**src/rtl/seg_scan_if.sv**
```systemverilog
// ---------------------------------------------------------------------------
// seg_scan_if
//   Bundle between the host logic and seg_scan_driver.
//   Host side (master) drives: enable, value[15:0], dp_in[3:0], load.
//   Driver side (slave) drives: ack, select[3:0], seg_a..seg_d[7:0],
//   frame_done.
//   seg_a..seg_d are active-low patterns {dp,g,f,e,d,c,b,a}. They feed the
//   A..D inputs of seg_multiplexer. select goes to its select input, and
//   enable is passed straight through.
// ---------------------------------------------------------------------------
interface seg_scan_if;
  logic        enable;
  logic [15:0] value;
  logic [3:0]  dp_in;
  logic        load;
  logic        ack;
  logic [3:0]  select;
  logic [7:0]  seg_a;
  logic [7:0]  seg_b;
  logic [7:0]  seg_c;
  logic [7:0]  seg_d;
  logic        frame_done;

  modport master (
    output enable, value, dp_in, load,
    input  ack, select, seg_a, seg_b, seg_c, seg_d, frame_done
  );

  modport slave (
    input  enable, value, dp_in, load,
    output ack, select, seg_a, seg_b, seg_c, seg_d, frame_done
  );
endinterface

```
**src/rtl/seg_scan_driver.sv**
```systemverilog
// ---------------------------------------------------------------------------
// seg_scan_driver
//   Four-digit seven-segment scan driver. It encodes a 16-bit hex value and
//   four decimal-point flags into active-low segment patterns. It also
//   rotates a one-hot digit select every PRESCALE cycles. New values are
//   held in a shadow register and only go live at a frame boundary, or
//   immediately while the scan is idle, so the display never tears.
//
//   Parameters
//     PRESCALE : clock cycles per digit slot (>= 2)
//   Ports
//     clk  : system clock, rising edge
//     rst  : synchronous, active-high reset
//     bus  : seg_scan_if.slave
//            enable, value, dp_in, load      (in)
//            ack, select, seg_a..seg_d,
//            frame_done                      (out, all registered)
//   Build option
//     SEG_LZ_BLANK_EN : when defined, leading-zero digits A..C are blanked.
//                       Digit D is never blanked. A blanked digit still
//                       shows its DP when the flag is set.
// ---------------------------------------------------------------------------
module seg_scan_driver #(
  parameter int PRESCALE = 1000
) (
  input  logic     clk,
  input  logic     rst,
  seg_scan_if.slave bus
);

  localparam int CNT_W = (PRESCALE > 2) ? $clog2(PRESCALE) : 1;
  localparam logic [CNT_W-1:0] CNT_LAST = CNT_W'(PRESCALE - 1);

  typedef enum logic [2:0] {
    ST_IDLE   = 3'd0,
    ST_SCAN_A = 3'd1,
    ST_SCAN_B = 3'd2,
    ST_SCAN_C = 3'd3,
    ST_SCAN_D = 3'd4
  } state_t;

  // -------------------------------------------------------------------------
  // Encoding helpers
  // -------------------------------------------------------------------------
  function automatic logic [7:0] hex_pattern(input logic [3:0] nib);
    logic [7:0] pat;
    case (nib)
      4'h0: pat = 8'hC0;
      4'h1: pat = 8'hF9;
      4'h2: pat = 8'hA4;
      4'h3: pat = 8'hB0;
      4'h4: pat = 8'h99;
      4'h5: pat = 8'h92;
      4'h6: pat = 8'h82;
      4'h7: pat = 8'hF8;
      4'h8: pat = 8'h80;
      4'h9: pat = 8'h90;
      4'hA: pat = 8'h88;
      4'hB: pat = 8'h83;
      4'hC: pat = 8'hC6;
      4'hD: pat = 8'hA1;
      4'hE: pat = 8'h86;
      4'hF: pat = 8'h8E;
      default: pat = 8'hFF;
    endcase
    return pat;
  endfunction

  function automatic logic [7:0] apply_dp(input logic [7:0] pat, input logic dp);
    return dp ? {1'b0, pat[6:0]} : pat;
  endfunction

  // Returns {A, B, C, D} patterns packed into 32 bits, with A in [31:24].
  function automatic logic [31:0] encode_word(input logic [15:0] v,
                                              input logic [3:0]  dp);
    logic [3:0]  blank;
    logic [7:0]  pat;
    logic [31:0] res;
    blank = 4'b0000;
    res   = '0;
`ifdef SEG_LZ_BLANK_EN
    // A blank digit requires every more-significant nibble to be zero too.
    blank[3] = (v[15:12] == 4'h0);
    blank[2] = blank[3] && (v[11:8] == 4'h0);
    blank[1] = blank[2] && (v[7:4]  == 4'h0);
`endif
    for (int i = 0; i < 4; i++) begin
      pat = blank[i] ? 8'hFF : hex_pattern(v[i*4 +: 4]);
      res[i*8 +: 8] = apply_dp(pat, dp[i]);
    end
    return res;
  endfunction

  // -------------------------------------------------------------------------
  // Declarations
  // -------------------------------------------------------------------------
  state_t           r_state;
  state_t           w_state_nxt;
  logic [CNT_W-1:0] r_cnt;
  logic [CNT_W-1:0] w_cnt_nxt;
  logic [3:0]       r_select;
  logic [3:0]       w_select_nxt;

  logic [15:0]      r_pend_val;
  logic [3:0]       r_pend_dp;
  logic             r_pend_vld;

  logic [7:0]       r_seg_a, r_seg_b, r_seg_c, r_seg_d;
  logic             r_xfer_p0;
  logic             r_ack;
  logic             r_frame_done;

  logic             w_tick;
  logic             w_frame;
  logic             w_xfer_win;
  logic             w_xfer;
  logic [15:0]      w_src_val;
  logic [3:0]       w_src_dp;
  logic [31:0]      w_enc;
  logic [31:0]      w_rst_pat;

  // -------------------------------------------------------------------------
  // Scan FSM: state register
  // -------------------------------------------------------------------------
  always_ff @(posedge clk) begin
    if (rst) begin
      r_state  <= ST_SCAN_A;
      r_cnt    <= '0;
      r_select <= 4'h1;
    end else begin
      r_state  <= w_state_nxt;
      r_cnt    <= w_cnt_nxt;
      r_select <= w_select_nxt;
    end
  end

  // -------------------------------------------------------------------------
  // Scan FSM: next state, prescaler and select decode
  // -------------------------------------------------------------------------
  assign w_tick = (r_cnt == CNT_LAST);

  always_comb begin
    w_state_nxt = r_state;
    w_cnt_nxt   = r_cnt;
    if (!bus.enable) begin
      w_state_nxt = ST_IDLE;
      w_cnt_nxt   = '0;
    end else if (r_state == ST_IDLE) begin
      // Restarting from zero gives the first slot its full length.
      w_state_nxt = ST_SCAN_A;
      w_cnt_nxt   = '0;
    end else if (w_tick) begin
      w_cnt_nxt = '0;
      case (r_state)
        ST_SCAN_A: w_state_nxt = ST_SCAN_B;
        ST_SCAN_B: w_state_nxt = ST_SCAN_C;
        ST_SCAN_C: w_state_nxt = ST_SCAN_D;
        ST_SCAN_D: w_state_nxt = ST_SCAN_A;
        default:   w_state_nxt = ST_IDLE;
      endcase
    end else begin
      w_cnt_nxt = r_cnt + 1'b1;
    end
  end

  // select is registered alongside the state, so it is decoded from the
  // next state.
  always_comb begin
    w_select_nxt = 4'h0;
    case (w_state_nxt)
      ST_SCAN_A: w_select_nxt = 4'h1;
      ST_SCAN_B: w_select_nxt = 4'h2;
      ST_SCAN_C: w_select_nxt = 4'h4;
      ST_SCAN_D: w_select_nxt = 4'h8;
      default:   w_select_nxt = 4'h0;
    endcase
  end

  // -------------------------------------------------------------------------
  // Transfer decision
  // -------------------------------------------------------------------------
  // A deasserting enable edge never counts as a frame boundary.
  assign w_frame    = bus.enable && (r_state == ST_SCAN_D) && w_tick;
  assign w_xfer_win = (r_state == ST_IDLE) || w_frame;
  assign w_xfer     = w_xfer_win && (bus.load || r_pend_vld);

  // A load on the transfer edge bypasses the shadow register.
  assign w_src_val  = bus.load ? bus.value : r_pend_val;
  assign w_src_dp   = bus.load ? bus.dp_in : r_pend_dp;
  assign w_enc      = encode_word(w_src_val, w_src_dp);
  assign w_rst_pat  = encode_word(16'h0000, 4'h0);

  // -------------------------------------------------------------------------
  // Stage p0: shadow register, segment patterns, transfer/frame flags
  // -------------------------------------------------------------------------
  always_ff @(posedge clk) begin
    if (rst) begin
      r_pend_val   <= '0;
      r_pend_dp    <= '0;
      r_pend_vld   <= 1'b0;
      r_seg_a      <= w_rst_pat[31:24];
      r_seg_b      <= w_rst_pat[23:16];
      r_seg_c      <= w_rst_pat[15:8];
      r_seg_d      <= w_rst_pat[7:0];
      r_xfer_p0    <= 1'b0;
      r_frame_done <= 1'b0;
    end else begin
      if (w_xfer) begin
        r_seg_a    <= w_enc[31:24];
        r_seg_b    <= w_enc[23:16];
        r_seg_c    <= w_enc[15:8];
        r_seg_d    <= w_enc[7:0];
        r_pend_vld <= 1'b0;
      end else if (bus.load) begin
        // The last load wins; overwriting a still-pending value gives no ack.
        r_pend_val <= bus.value;
        r_pend_dp  <= bus.dp_in;
        r_pend_vld <= 1'b1;
      end
      r_xfer_p0    <= w_xfer;
      r_frame_done <= w_frame;
    end
  end

  // -------------------------------------------------------------------------
  // Stage p1: ack follows the first cycle of the new patterns
  // -------------------------------------------------------------------------
  always_ff @(posedge clk) begin
    if (rst) begin
      r_ack <= 1'b0;
    end else begin
      // Back-to-back idle transfers must not stretch ack over two cycles.
      r_ack <= r_xfer_p0 && !r_ack;
    end
  end

  assign bus.select     = r_select;
  assign bus.seg_a      = r_seg_a;
  assign bus.seg_b      = r_seg_b;
  assign bus.seg_c      = r_seg_c;
  assign bus.seg_d      = r_seg_d;
  assign bus.ack        = r_ack;
  assign bus.frame_done = r_frame_done;

endmodule

```
**src/flat_wrapper.sv**
```systemverilog
// flat-port wrapper written by rule: the top's interface ports become plain ports
module seg_scan_driver_flat 
#(
  parameter int PRESCALE = 1000
)
  (clk, rst, bus_enable, bus_value, bus_dp_in, bus_load, bus_ack, bus_select, bus_seg_a, bus_seg_b, bus_seg_c, bus_seg_d, bus_frame_done);
  seg_scan_if bus_i ();
  input  logic clk;
  input  logic rst;
  input wire logic [$bits(bus_i.enable)-1:0] bus_enable;
  input wire logic [$bits(bus_i.value)-1:0] bus_value;
  input wire logic [$bits(bus_i.dp_in)-1:0] bus_dp_in;
  input wire logic [$bits(bus_i.load)-1:0] bus_load;
  output wire logic [$bits(bus_i.ack)-1:0] bus_ack;
  output wire logic [$bits(bus_i.select)-1:0] bus_select;
  output wire logic [$bits(bus_i.seg_a)-1:0] bus_seg_a;
  output wire logic [$bits(bus_i.seg_b)-1:0] bus_seg_b;
  output wire logic [$bits(bus_i.seg_c)-1:0] bus_seg_c;
  output wire logic [$bits(bus_i.seg_d)-1:0] bus_seg_d;
  output wire logic [$bits(bus_i.frame_done)-1:0] bus_frame_done;
  assign bus_i.enable = bus_enable;
  assign bus_i.value = bus_value;
  assign bus_i.dp_in = bus_dp_in;
  assign bus_i.load = bus_load;
  assign bus_ack = bus_i.ack;
  assign bus_select = bus_i.select;
  assign bus_seg_a = bus_i.seg_a;
  assign bus_seg_b = bus_i.seg_b;
  assign bus_seg_c = bus_i.seg_c;
  assign bus_seg_d = bus_i.seg_d;
  assign bus_frame_done = bus_i.frame_done;
  seg_scan_driver #(.PRESCALE(PRESCALE)) u_core (.clk(clk), .rst(rst), .bus(bus_i));
endmodule
```
**config.mk**
```make
export PLATFORM = asap7
export DESIGN_NAME = seg_scan_driver_flat
export DESIGN_NICKNAME = d
export VERILOG_FILES = /design/src/rtl/seg_scan_if.sv /design/src/rtl/seg_scan_driver.sv /design/src/flat_wrapper.sv
export SDC_FILE = /design/constraint.sdc
export NUM_CORES = 1
export LEC_CHECK = 0
export BUFFER_PORTS_ARGS = -buffer_cell BUFx2_ASAP7_75t_R
export CELL_PAD_IN_SITES_DETAIL_PLACEMENT = 2
export CELL_PAD_IN_SITES_GLOBAL_PLACEMENT = 2
export CORE_MARGIN = 2
export CORE_UTILIZATION = 38
export CORNER = TC
export DETAILED_ROUTE_END_ITERATION = 8
export PLACE_DENSITY_LB_ADDON = 0.1
export RECOVER_POWER = 50
export SLEW_MARGIN = 20
export SYNTH_ARGS = -nofsm -noshare
export SYNTH_HDL_FRONTEND = slang
export SYNTH_SLANG_ARGS = --single-unit
```
**constraint.sdc**
```tcl
# times in ps, capacitances in fF
create_clock -name clk -period 370 [get_ports clk]
set_input_delay 18.5 -clock clk [delete_from_list [all_inputs] [get_ports clk]]
set_output_delay 18.5 -clock clk [all_outputs]
set_load 2 [all_outputs]
```
==> results of run 1 <==
## through the flow
step,setup WS (ps),cell area (sq um),total power (W),hold WS (ps)
finish,40.05,73.19,0.0005491,4.458
global route,29.45,73.19,0.0005692,1.709
CTS,39.63,72.97,0.0005538,0.02283
detailed placement,39.63,70.82,0.0004019,54.34
global placement,46.86,70.82,0.0004006,53.00
floorplan,85.69,66.08,0.0003806,26.75
## worst paths after layout
kind	startpoint	end	slack, ps	cells after the start
max	u_core.r_cnt[5]$_SDFF_PP0_	u_core.bus.seg_c[4]$_SDFFE_PP0P_	40	6
min	rst	u_core.r_cnt[2]$_SDFF_PP0_	4	4
max reg2reg	u_core.r_cnt[5]$_SDFF_PP0_	u_core.bus.seg_c[4]$_SDFFE_PP0P_	40	6
min reg2reg	u_core.bus.ack$_SDFF_PP0_	u_core.bus.ack$_SDFF_PP0_	56	1
## power by group
group / switching (W) / internal [W] / total (W)
combinational: 0.0000732 / 0.0000641 / 0.000137
clock: 0.0000838 / 0.0000719 / 0.000156
sequential: 0.00000819 / 0.000248 / 0.000256
total: 0.000165 / 0.000384 / 0.000549
## tightest hold or removal path, stage by stage
cell and delay, ps:
BUFx2 15, INVx1 8, AND2x2 24, AND4x1 19
## sequential cells by signal, summed over array words and instances (netlist names)
register and count:
u_core.r_pend_val 16, u_core.bus.seg_c 8, u_core.r_pend_vld 1, u_core.r_xfer_p0 1, u_core.bus.seg_b 8, u_core.bus.seg_a 8, u_core.r_pend_dp 4, u_core.r_cnt 10
u_core.bus.seg_d 8, u_core.bus.frame_done 1, u_core.bus.ack 1, u_core.bus.select 4, u_core.r_state 3
## cell families (layout without fill, tap and decap cells)
kind of cell / Yosys count / count (layout) / share of synthesized area
simple gates: 198 / 198 / 0.2866
compound gates: 154 / 154 / 0.2809
buf+inv: 90 / 156 / 0.09069
flops: 73 / 73 / 0.3222
fa+ha+maj: 5 / 5 / 0.009929
xor+xnor: 4 / 4 / 0.009709
## metal layers
| layer | up-vias | share of wire | routed length (um) | global-route usage |
|---|---|---|---|---|
| M1 | 1974 | - | - | - |
| M5 | 0 | 0.030 | 47 | 0.02024 |
| M4 | 47 | 0.049 | 77 | 0.01754 |
| M6 | 0 | 0 | 0 | 0 |
| M3 | 155 | 0.48 | 768 | 0.1296 |
| M2 | 2794 | 0.44 | 693 | 0.1437 |
| M7 | - | 0 | 0 | 0 |
## placed cells by master (no fill, tap or decap), types with 9 or more instances in the layout
cell type / count
AOI221x1: 10
OA211x2: 36
OA21x2: 33
INVx1: 59
OR3x1: 21
OR4x1: 17
NOR2x1: 11
BUFx4: 9
DFFHQNx1: 73
AO21x1: 41
AND3x1: 26
OR2x2: 17
AND4x1: 15
AND2x2: 27
NAND2x1: 52
AOI211x1: 10
BUFx2: 72
## layout make-up
class / instances / area [sq um]
inverters: 60 / 2.639
clock buffers: 15 / 1.575
flip-flops and latches: 73 / 21.29
fillers: 1133 / 96.87
repair buffers: 80 / 6.022
multi-input cells: 361 / 38.80
well taps: 96 / 2.799
clock inverters: 1 / 0.07290
## repair_timing
item                      in CTS  in global routing
resized for setup              0                  0
hold endpoints to repair       8                  3
hold buffers                   7                  3
==> run summary, run 1 <==
crit path cell chain -> NOR3x2 -> AND5x2 -> AO21x2 -> BUFx3 -> AND2x2 -> OA211x2
Post-DRT Antenna Nets -> 0
top cells by instance count after synthesis -> DFFHQNx1 (73), INVx1 (59), NAND2x1 (52)
H-tree Lvls -> 3
fin. max-slew vios -> 0
Via Count -> 4,970
Crit path required time -> 422 ps
vias in the first global route -> 4,910
post-CTS setup buffers -> 0
post-synth top area share -> 0.3222
Startpoint Class -> flip-flop
Yosys warning total -> 1
Synth Register Bits -> 73
die width -> 17.19 um
grt ovf -> 0
Power Density -> 7502 nW/um^2
routed vias/inst -> 7.245
Final Util -> 0.4304
CTS tree -> done
Bufs on Longest Clock Path -> 2
worst endpoint data arrival time -> 382 ps
unrepaired setup endpoints after global routing -> no
post-synth net total -> 548
Final Hold Vio Count -> 0
Worst Tran Pin Value -> 110.4 ps
# IOs -> 62
total placed cells including tap cells -> 660
Final GP Congestion -> 0.5472
maximum vdd drop -> 0.001641 V
Critical Path Max Stage Delay -> 75 ps
ANT cells -> 0
minimum clock period -> 329.9 ps
global-route total usage across every layer -> 0.06426
count of cell types in the netlist -> 42
Die Y -> 17.19 um
HP Class -> in2reg
largest net degree at the start of global routing -> 37
CTS Buf Count -> 9
PortBufs -> 61
slew margin rel. -> 0.6549
Final Cycle Share -> 0.8917
CTS Sinks -> 73
area of the die -> 295.4 sq um
status -> completed
most frequent cell after synthesis -> DFFHQNx1
Synth Cell Area -> 66.08 sq um
Clock transition at path regs -> 24 ps
top post-synthesis cells by area -> DFFHQNx1 (32%), NAND2x1 (6.9%), OA211x2 (6.4%)
wire per inst -> 2.312 um
sequential area share after synthesis -> 0.3222
Core ar. -> 170.1 sq um
Crit Path Max Fanout -> 21
CP Capture Type -> flip-flop
area leader, netlist -> DFFHQNx1
average cell area after synthesis -> 0.1261 sq um
Syn-to-layout area delta -> 10.77%
Crit-path slowest cell -> DFFHQNx1
# rows -> 48
CP delay by family, top -> simple AND/OR/NAND/NOR gates
Most used DFF post-synth -> DFFHQNx1
# DRC -> 0
drt pass-1 iters -> 2
Starting Density -> 0.3885
hpwl dp -> 1135 um
Clock Latency Late Sink -> 64 ps
maximum clock rate -> 3.031 GHz
final wirelength -> 1586 um
Post-Synthesis Cells -> 524
max cap viols -> 0
Iteration-0 DRC Markers -> 168
Clock Tree Root -> BUFx4
final setup vio count -> 0
Non-Filler Instances -> 686
Layout Skew -> 4.127 ps
fraction of layout cells with a size suffix above 1 -> 0.3983
first-pass GRT wire length -> 2492 um
setup total negative slack -> 0 ps
total leakage power -> 61.24 nW
Final #Nets -> 609
critical path type -> reg2reg
CP bufs+invs -> 1
FFs w/ async S/R, synth -> 0
Power figures use the tool's default switching activity.
==> run 2: changes to the inputs <==
CORE_MARGIN = 1   (was 2)
==> run 2 against run 1 <==
  * Die area down 22%
  * Critical path depth stayed put
  * Power grew 3.6%
  * Flip-flop and latch count is the same
  * Sequential power about the same
  * Combinational power hardly changed
  * Via count shrank 0.50%
  * Clock power increased by 13%
  * Maximum frequency is 1.2% lower
  * Setup slack got worse by 4.2 ps
  * Core utilization up 0.24 points
  * Final cell count up 0.29%
==> run summary, run 2 (synthesized netlist as in run 1, its figures left out) <==
maximum clock rate -> 2.993 GHz (was 3.031 GHz)
Crit path required time -> 421 ps (was 422 ps)
slew margin rel. -> 0.5799 (was 0.6549)
hpwl dp -> 1099 um (was 1135 um)
# DRC -> 0 (unchanged)
max cap viols -> 0 (unchanged)
M4 WL -> 73 um (was 77 um)
Startpoint Class -> flip-flop (unchanged)
CTS Buf Count -> 9 (unchanged)
minimum clock period -> 334.1 ps (was 329.9 ps)
Clock transition at path regs -> 24 ps (about the same)
fin. max-slew vios -> 0 (unchanged)
Largest regs -> u_core.r_pend_val: 16 flops, u_core.r_cnt: 10 flops (unchanged)
HP Class -> in2reg (unchanged)
post-route worst setup slack -> 35.89 ps (was 40.05 ps)
area of the die -> 230.6 sq um (was 295.4 sq um)
Iteration-0 DRC Markers -> 120 (was 168)
Final Cycle Share -> 0.9030 (was 0.8917)
Core ar. -> 170.1 sq um (unchanged)
H-tree Lvls -> 3 (unchanged)
maximum vdd drop -> 0.001730 V (was 0.001641 V)
first-pass GRT wire length -> 2454 um (was 2492 um)
Largest Register -> u_core.r_pend_val (unchanged)
Final Hold Vio Count -> 0 (unchanged)
die width -> 15.19 um (was 17.19 um)
routed vias/inst -> 7.188 (was 7.245)
critical path type -> reg2reg (unchanged)
Crit Path Max Fanout -> 21 (unchanged)
Die Y -> 15.19 um (was 17.19 um)
ANT cells -> 0 (unchanged)
Syn-to-layout area delta -> 11.38% (was 10.77%)
Bufs on Longest Clock Path -> 2 (unchanged)
CTS tree -> done (unchanged)
Post-DRT Antenna Nets -> 0 (unchanged)
Final #Nets -> 611 (was 609)
Clock Tree Root -> BUFx4 (unchanged)
Layout Skew -> 4.863 ps (was 4.127 ps)
unrepaired setup endpoints after global routing -> no (unchanged)
final setup vio count -> 0 (unchanged)
most frequent cells in the layout -> BUFx2 (75), DFFHQNx1 (73), INVx1 (59) (was DFFHQNx1 (73), BUFx2 (72), INVx1 (59))
Clock Latency Late Sink -> 65 ps (was 64 ps)
# IOs -> 62 (unchanged)
# rows -> 48 (unchanged)
largest net degree at the start of global routing -> 37 (unchanged)
M3 wire length -> 746 um (was 768 um)
Worst Tran Pin Value -> 134.4 ps (was 110.4 ps)
Starting Density -> 0.3885 (unchanged)
Resize count post-CTS -> 0 (unchanged)
Power Density -> 7732 nW/um^2 (was 7502 nW/um^2)
wire per inst -> 2.201 um (was 2.312 um)
PortBufs -> 61 (unchanged)
grt ovf -> 0 (unchanged)
Non-Filler Instances -> 688 (was 686)
most common cell after layout, fill and taps aside -> BUFx2 (was DFFHQNx1)
total leakage power -> 61.93 nW (was 61.24 nW)
fraction of layout cells with a size suffix above 1 -> 0.4003 (was 0.3983)
fillers -> 1,117 (was 1,133)
worst endpoint data arrival time -> 385 ps (was 382 ps)
max reg flops -> 16 (unchanged)
drt pass-1 iters -> 4 (was 2)
global-route total usage across every layer -> 0.08284 (was 0.06426)
Final GP Congestion -> 0.5367 (was 0.5472)
status -> completed (unchanged)
pre-CTS setup slack -> 36.02 ps (was 39.63 ps)
M2 Wirelength -> 651 um (was 693 um)
setup total negative slack -> 0 ps (unchanged)
CTS Sinks -> 73 (unchanged)
Via Count -> 4,945 (was 4,970)
total placed cells including tap cells -> 661 (was 660)
final wirelength -> 1514 um (was 1586 um)
CP Capture Type -> flip-flop (unchanged)
vias in the first global route -> 4,948 (was 4,910)
[run 2: changes by cell type in the layout (fill, tap and decap cells not counted), sizes merged]
cell  before  now
BUF       95   98
INV       61   60
[run 2: cell type report]
type / instances / area [sq um] / area share
multi-input combinational: 361 / 38.80 / 0.5271
sequential: 73 / 21.29 / 0.2892
timing repair buffer: 82 / 6.167 / 0.08380
tap: 96 / 2.799 / 0.03803
inverter: 60 / 2.639 / 0.03586
clock buffer: 16 / 1.910 / 0.02595
[run 2: timing repair]
| action | CTS | global route |
|---|---|---|
| setup buffers | 0 | 0 |
| hold buffers | 7 | 4 |
| hold endpoints to repair | 8 | 4 |
[run 2: critical path, cell delays in order, from the launching register on]
cell and delay (ps):
DFFHQNx1 76, NOR3x2 27, AND5x2 48, AO21x2 49, NAND2x1 23, BUFx3 46, OA211x2 39
[run 2: metrics by stage]
step / area, sq um / hold slack, ps / utilization / total power (W)
2_1_floorplan: 66.08 / 26.75 / - / 0.0003806
3_3_place_gp: 70.90 / 52.86 / 0.4169 / 0.0004007
3_5_place_dp: 70.90 / 53.10 / 0.4169 / 0.0004020
4_1_cts: 73.32 / 0.4014 / 0.4312 / 0.0005726
5_1_grt: 73.60 / 0.8260 / 0.4328 / 0.0005891
6_report: 73.60 / 3.915 / 0.4328 / 0.0005691
[run 2: layer usage]
| metal | track usage | vias to the layer above | part of all wire |
|---|---|---|---|
| M3 | 0.1662 | 153 | 0.49 |
| M1 | - | 1978 | - |
| M2 | 0.1907 | 2769 | 0.43 |
| M5 | 0.02298 | 0 | 0.028 |
| M7 | 0 | - | 0 |
| M6 | 0 | 0 | 0 |
| M4 | 0.02122 | 45 | 0.048 |
[run 2: worst paths after layout]
| check | from | to | slack (ps) | cells past startpoint |
|---|---|---|---|---|
| worst max register to register | u_core.r_cnt[5]$_SDFF_PP0_ | u_core.bus.seg_d[0]$_SDFFE_PP0P_ | 36 | 6 |
| worst max-delay path | u_core.r_cnt[5]$_SDFF_PP0_ | u_core.bus.seg_d[0]$_SDFFE_PP0P_ | 36 | 6 |
| worst min register to register | u_core.r_xfer_p0$_SDFF_PP0_ | u_core.bus.ack$_SDFF_PP0_ | 55 | 2 |
| worst min-delay path | bus_enable | u_core.bus.select[3]$_SDFF_PP0_ | 4 | 4 |
[run 2: power by group]
part	leakage (nW)	switching, W	internal, W
Sequential	16.2	0.00000818	0.000248
Clock	2.40	0.0000832	0.0000925
Combinational	43.3	0.0000730	0.0000644
Total	61.9	0.000164	0.000405
==> run 3: changes to the inputs <==
CORE_UTILIZATION = 30   (was 38)
CTS_CLUSTER_SIZE = 40   (was not set)
==> run 3 against run 2 <==
  * Setup slack improved by 8.8 ps
  * Non-clock buffer count fell by 1
  * First-iteration DRC count fell by 9.2%
  * Power rose by 4.6%
  * Combinational power barely moved
  * Critical path depth did not move
  * Sequential share of layout area fell by 0.27 points
  * Core utilization fell by 8.8 points
  * Register-to-register slack improved by 9 ps
  * Hold slack improved by 3.6 ps
  * Sequential power barely moved
  * Die area rose by 23%
==> run summary, run 3 (synthesized netlist as in run 1, its figures left out) <==
status -> completed (unchanged)
Final Cycle Share -> 0.8791 (was 0.9030)
PortBufs -> 61 (unchanged)
Final Hold Vio Count -> 0 (unchanged)
max reg flops -> 16 (unchanged)
ANT cells -> 0 (unchanged)
critical path type -> reg2reg (unchanged)
vias in the first global route -> 4,993 (was 4,948)
Sw Ratio -> 0.2924 (was 0.2887)
minimum clock period -> 325.3 ps (was 334.1 ps)
Via Count -> 4,950 (was 4,945)
CTS Buf Count -> 9 (unchanged)
die width -> 16.84 um (was 15.19 um)
Clk pwr share -> 0.338 (was 0.309)
drt pass-1 iters -> 3 (was 4)
pre-CTS setup slack -> 43.73 ps (was 36.02 ps)
Syn-to-layout area delta -> 12.44% (was 11.38%)
area of the die -> 283.6 sq um (was 230.6 sq um)
maximum clock rate -> 3.074 GHz (was 2.993 GHz)
Startpoint Class -> flip-flop (unchanged)
Crit path required time -> 422 ps (was 421 ps)
most common cell after layout, fill and taps aside -> DFFHQNx1 (was BUFx2)
fraction of layout cells with a size suffix above 1 -> 0.3993 (was 0.4003)
Worst Tran Pin Value -> 114.0 ps (was 134.4 ps)
total leakage power -> 62.63 nW (was 61.93 nW)
Clock transition at path regs -> 26 ps (was 24 ps)
Flop pwr share -> 0.430 (was 0.450)
Bufs on Longest Clock Path -> 2 (unchanged)
CP Capture Type -> flip-flop (unchanged)
first-pass GRT wire length -> 2526 um (was 2454 um)
worst endpoint data arrival time -> 377 ps (was 385 ps)
sw power -> 0.0001741 W (was 0.0001643 W)
global-route total usage across every layer -> 0.06941 (was 0.08284)
setup total negative slack -> 0 ps (unchanged)
Final GP Congestion -> 0.5694 (was 0.5367)
CTS tree -> done (unchanged)
largest net degree at the start of global routing -> 37 (unchanged)
Iteration-0 DRC Markers -> 109 (was 120)
H-tree Lvls -> 3 (unchanged)
Clock Latency Late Sink -> 66 ps (was 65 ps)
final setup vio count -> 0 (unchanged)
Core ar. -> 215.7 sq um (was 170.1 sq um)
post-route worst setup slack -> 44.73 ps (was 35.89 ps)
CTS Sinks -> 73 (unchanged)
Crit Path Max Fanout -> 34 (was 21)
hold path depth -> 5 (was 4)
wire per inst -> 2.279 um (was 2.201 um)
Starting Density -> 0.3063 (was 0.3885)
Non-Filler Instances -> 699 (was 688)
grt ovf -> 0 (unchanged)
Largest Register -> u_core.r_pend_val (unchanged)
max cap viols -> 0 (unchanged)
# DRC -> 0 (unchanged)
fin. max-slew vios -> 0 (unchanged)
Clock Tree Root -> BUFx4 (unchanged)
most frequent cells in the layout -> DFFHQNx1 (73), BUFx2 (71), INVx1 (59) (was BUFx2 (75), DFFHQNx1 (73), INVx1 (59))
final wirelength -> 1593 um (was 1514 um)
unrepaired setup endpoints after global routing -> no (unchanged)
Power Density -> 8012 nW/um^2 (was 7732 nW/um^2)
Largest regs -> u_core.r_pend_val: 16 flops, u_core.r_cnt: 10 flops (unchanged)
Final #Nets -> 610 (was 611)
internal power -> 0.0004212 W (was 0.0004047 W)
Layout Skew -> 5.047 ps (was 4.863 ps)
Resize count post-CTS -> 0 (unchanged)
Post-DRT Antenna Nets -> 0 (unchanged)
maximum vdd drop -> 0.001856 V (was 0.001730 V)
hpwl dp -> 1127 um (was 1099 um)
Die Y -> 16.84 um (was 15.19 um)
combinational power share -> 0.232 (was 0.241)
# rows -> 54 (was 48)
# IOs -> 62 (unchanged)
HP Class -> in2reg (unchanged)
slew margin rel. -> 0.6436 (was 0.5799)
post-CTS setup buffers -> 0 (unchanged)
routed vias/inst -> 7.082 (was 7.188)
R2R depth -> 6 (unchanged)
total placed cells including tap cells -> 673 (was 661)
## run 3: cell types whose count changed in the layout (fill, tap and decap cells not counted), sizes merged
cell / change
BUF: -4
INV: +3
## run 3: path summary, 6_finish.rpt
path | startpoint | endpoint | slack (ps)
setup / recovery | u_core.r_cnt[1]$_SDFF_PP0_ | u_core.bus.seg_c[0]$_SDFFE_PP0P_ | 45
hold / removal | bus_value[9] | u_core.bus.seg_b[5]$_SDFFE_PP0P_ | 8
setup reg to reg | u_core.r_cnt[1]$_SDFF_PP0_ | u_core.bus.seg_c[0]$_SDFFE_PP0P_ | 45
hold reg to reg | u_core.r_xfer_p0$_SDFF_PP0_ | u_core.bus.ack$_SDFF_PP0_ | 55
## run 3: per-stage QoR
stage,instance area (sq um),hold slack (ps),total power [W],util
2_1_floorplan,66.08,26.75,0.0003806,-
3_3_place_gp,71.31,53.55,0.0004021,0.3306
3_5_place_dp,71.31,54.57,0.0004030,0.3306
4_1_cts,74.30,4.571,0.0006017,0.3444
5_1_grt,74.30,4.668,0.0006156,0.3444
6_report,74.30,7.533,0.0005953,0.3444
## run 3: critical path: stages (launching register included)
cell      delay [ps]
DFFHQNx1          81
NOR3x2            26
AND5x2            45
AO21x2            38
NAND2x1           13
BUFx3             55
OA31x2            49
## run 3: routing by layer
| layer | wire length [um] | vias up | part of all wire | GRT usage |
|---|---|---|---|---|
| M2 | 727 | 2798 | 0.46 | 0.1649 |
| M7 | 0 | - | 0 | 0 |
| M4 | 67 | 46 | 0.042 | 0.01842 |
| M3 | 757 | 130 | 0.48 | 0.1356 |
| M5 | 40 | 0 | 0.025 | 0.01865 |
| M1 | - | 1976 | - | - |
| M6 | 0 | 0 | 0 | 0 |
## run 3: repair_timing
action / CTS / global route
setup endpoints to repair: 0 / 0
hold buffers: 10 / 0
hold endpoints to repair: 8 / 0
## run 3: layout make-up
| class | count | area [sq um] |
|---|---|---|
| fillers | 1268 | 141.4 |
| multi-input cells | 361 | 38.80 |
| flip-flops and latches | 73 | 21.29 |
| repair buffers | 81 | 6.167 |
| well taps | 108 | 3.149 |
| inverters | 60 | 2.639 |
| clock buffers | 13 | 1.968 |
| clock inverters | 3 | 0.2916 |
## run 3: power by group through the flow
stage	Combinational [W]	Sequential, W	Clock (W)
floorplan	0.000116	0.000264	0
global placement	0.000136	0.000266	0
detailed placement	0.000137	0.000266	0
CTS	0.000139	0.000256	0.000206
global route	0.000146	0.000257	0.000213
finish	0.000138	0.000256	0.000201
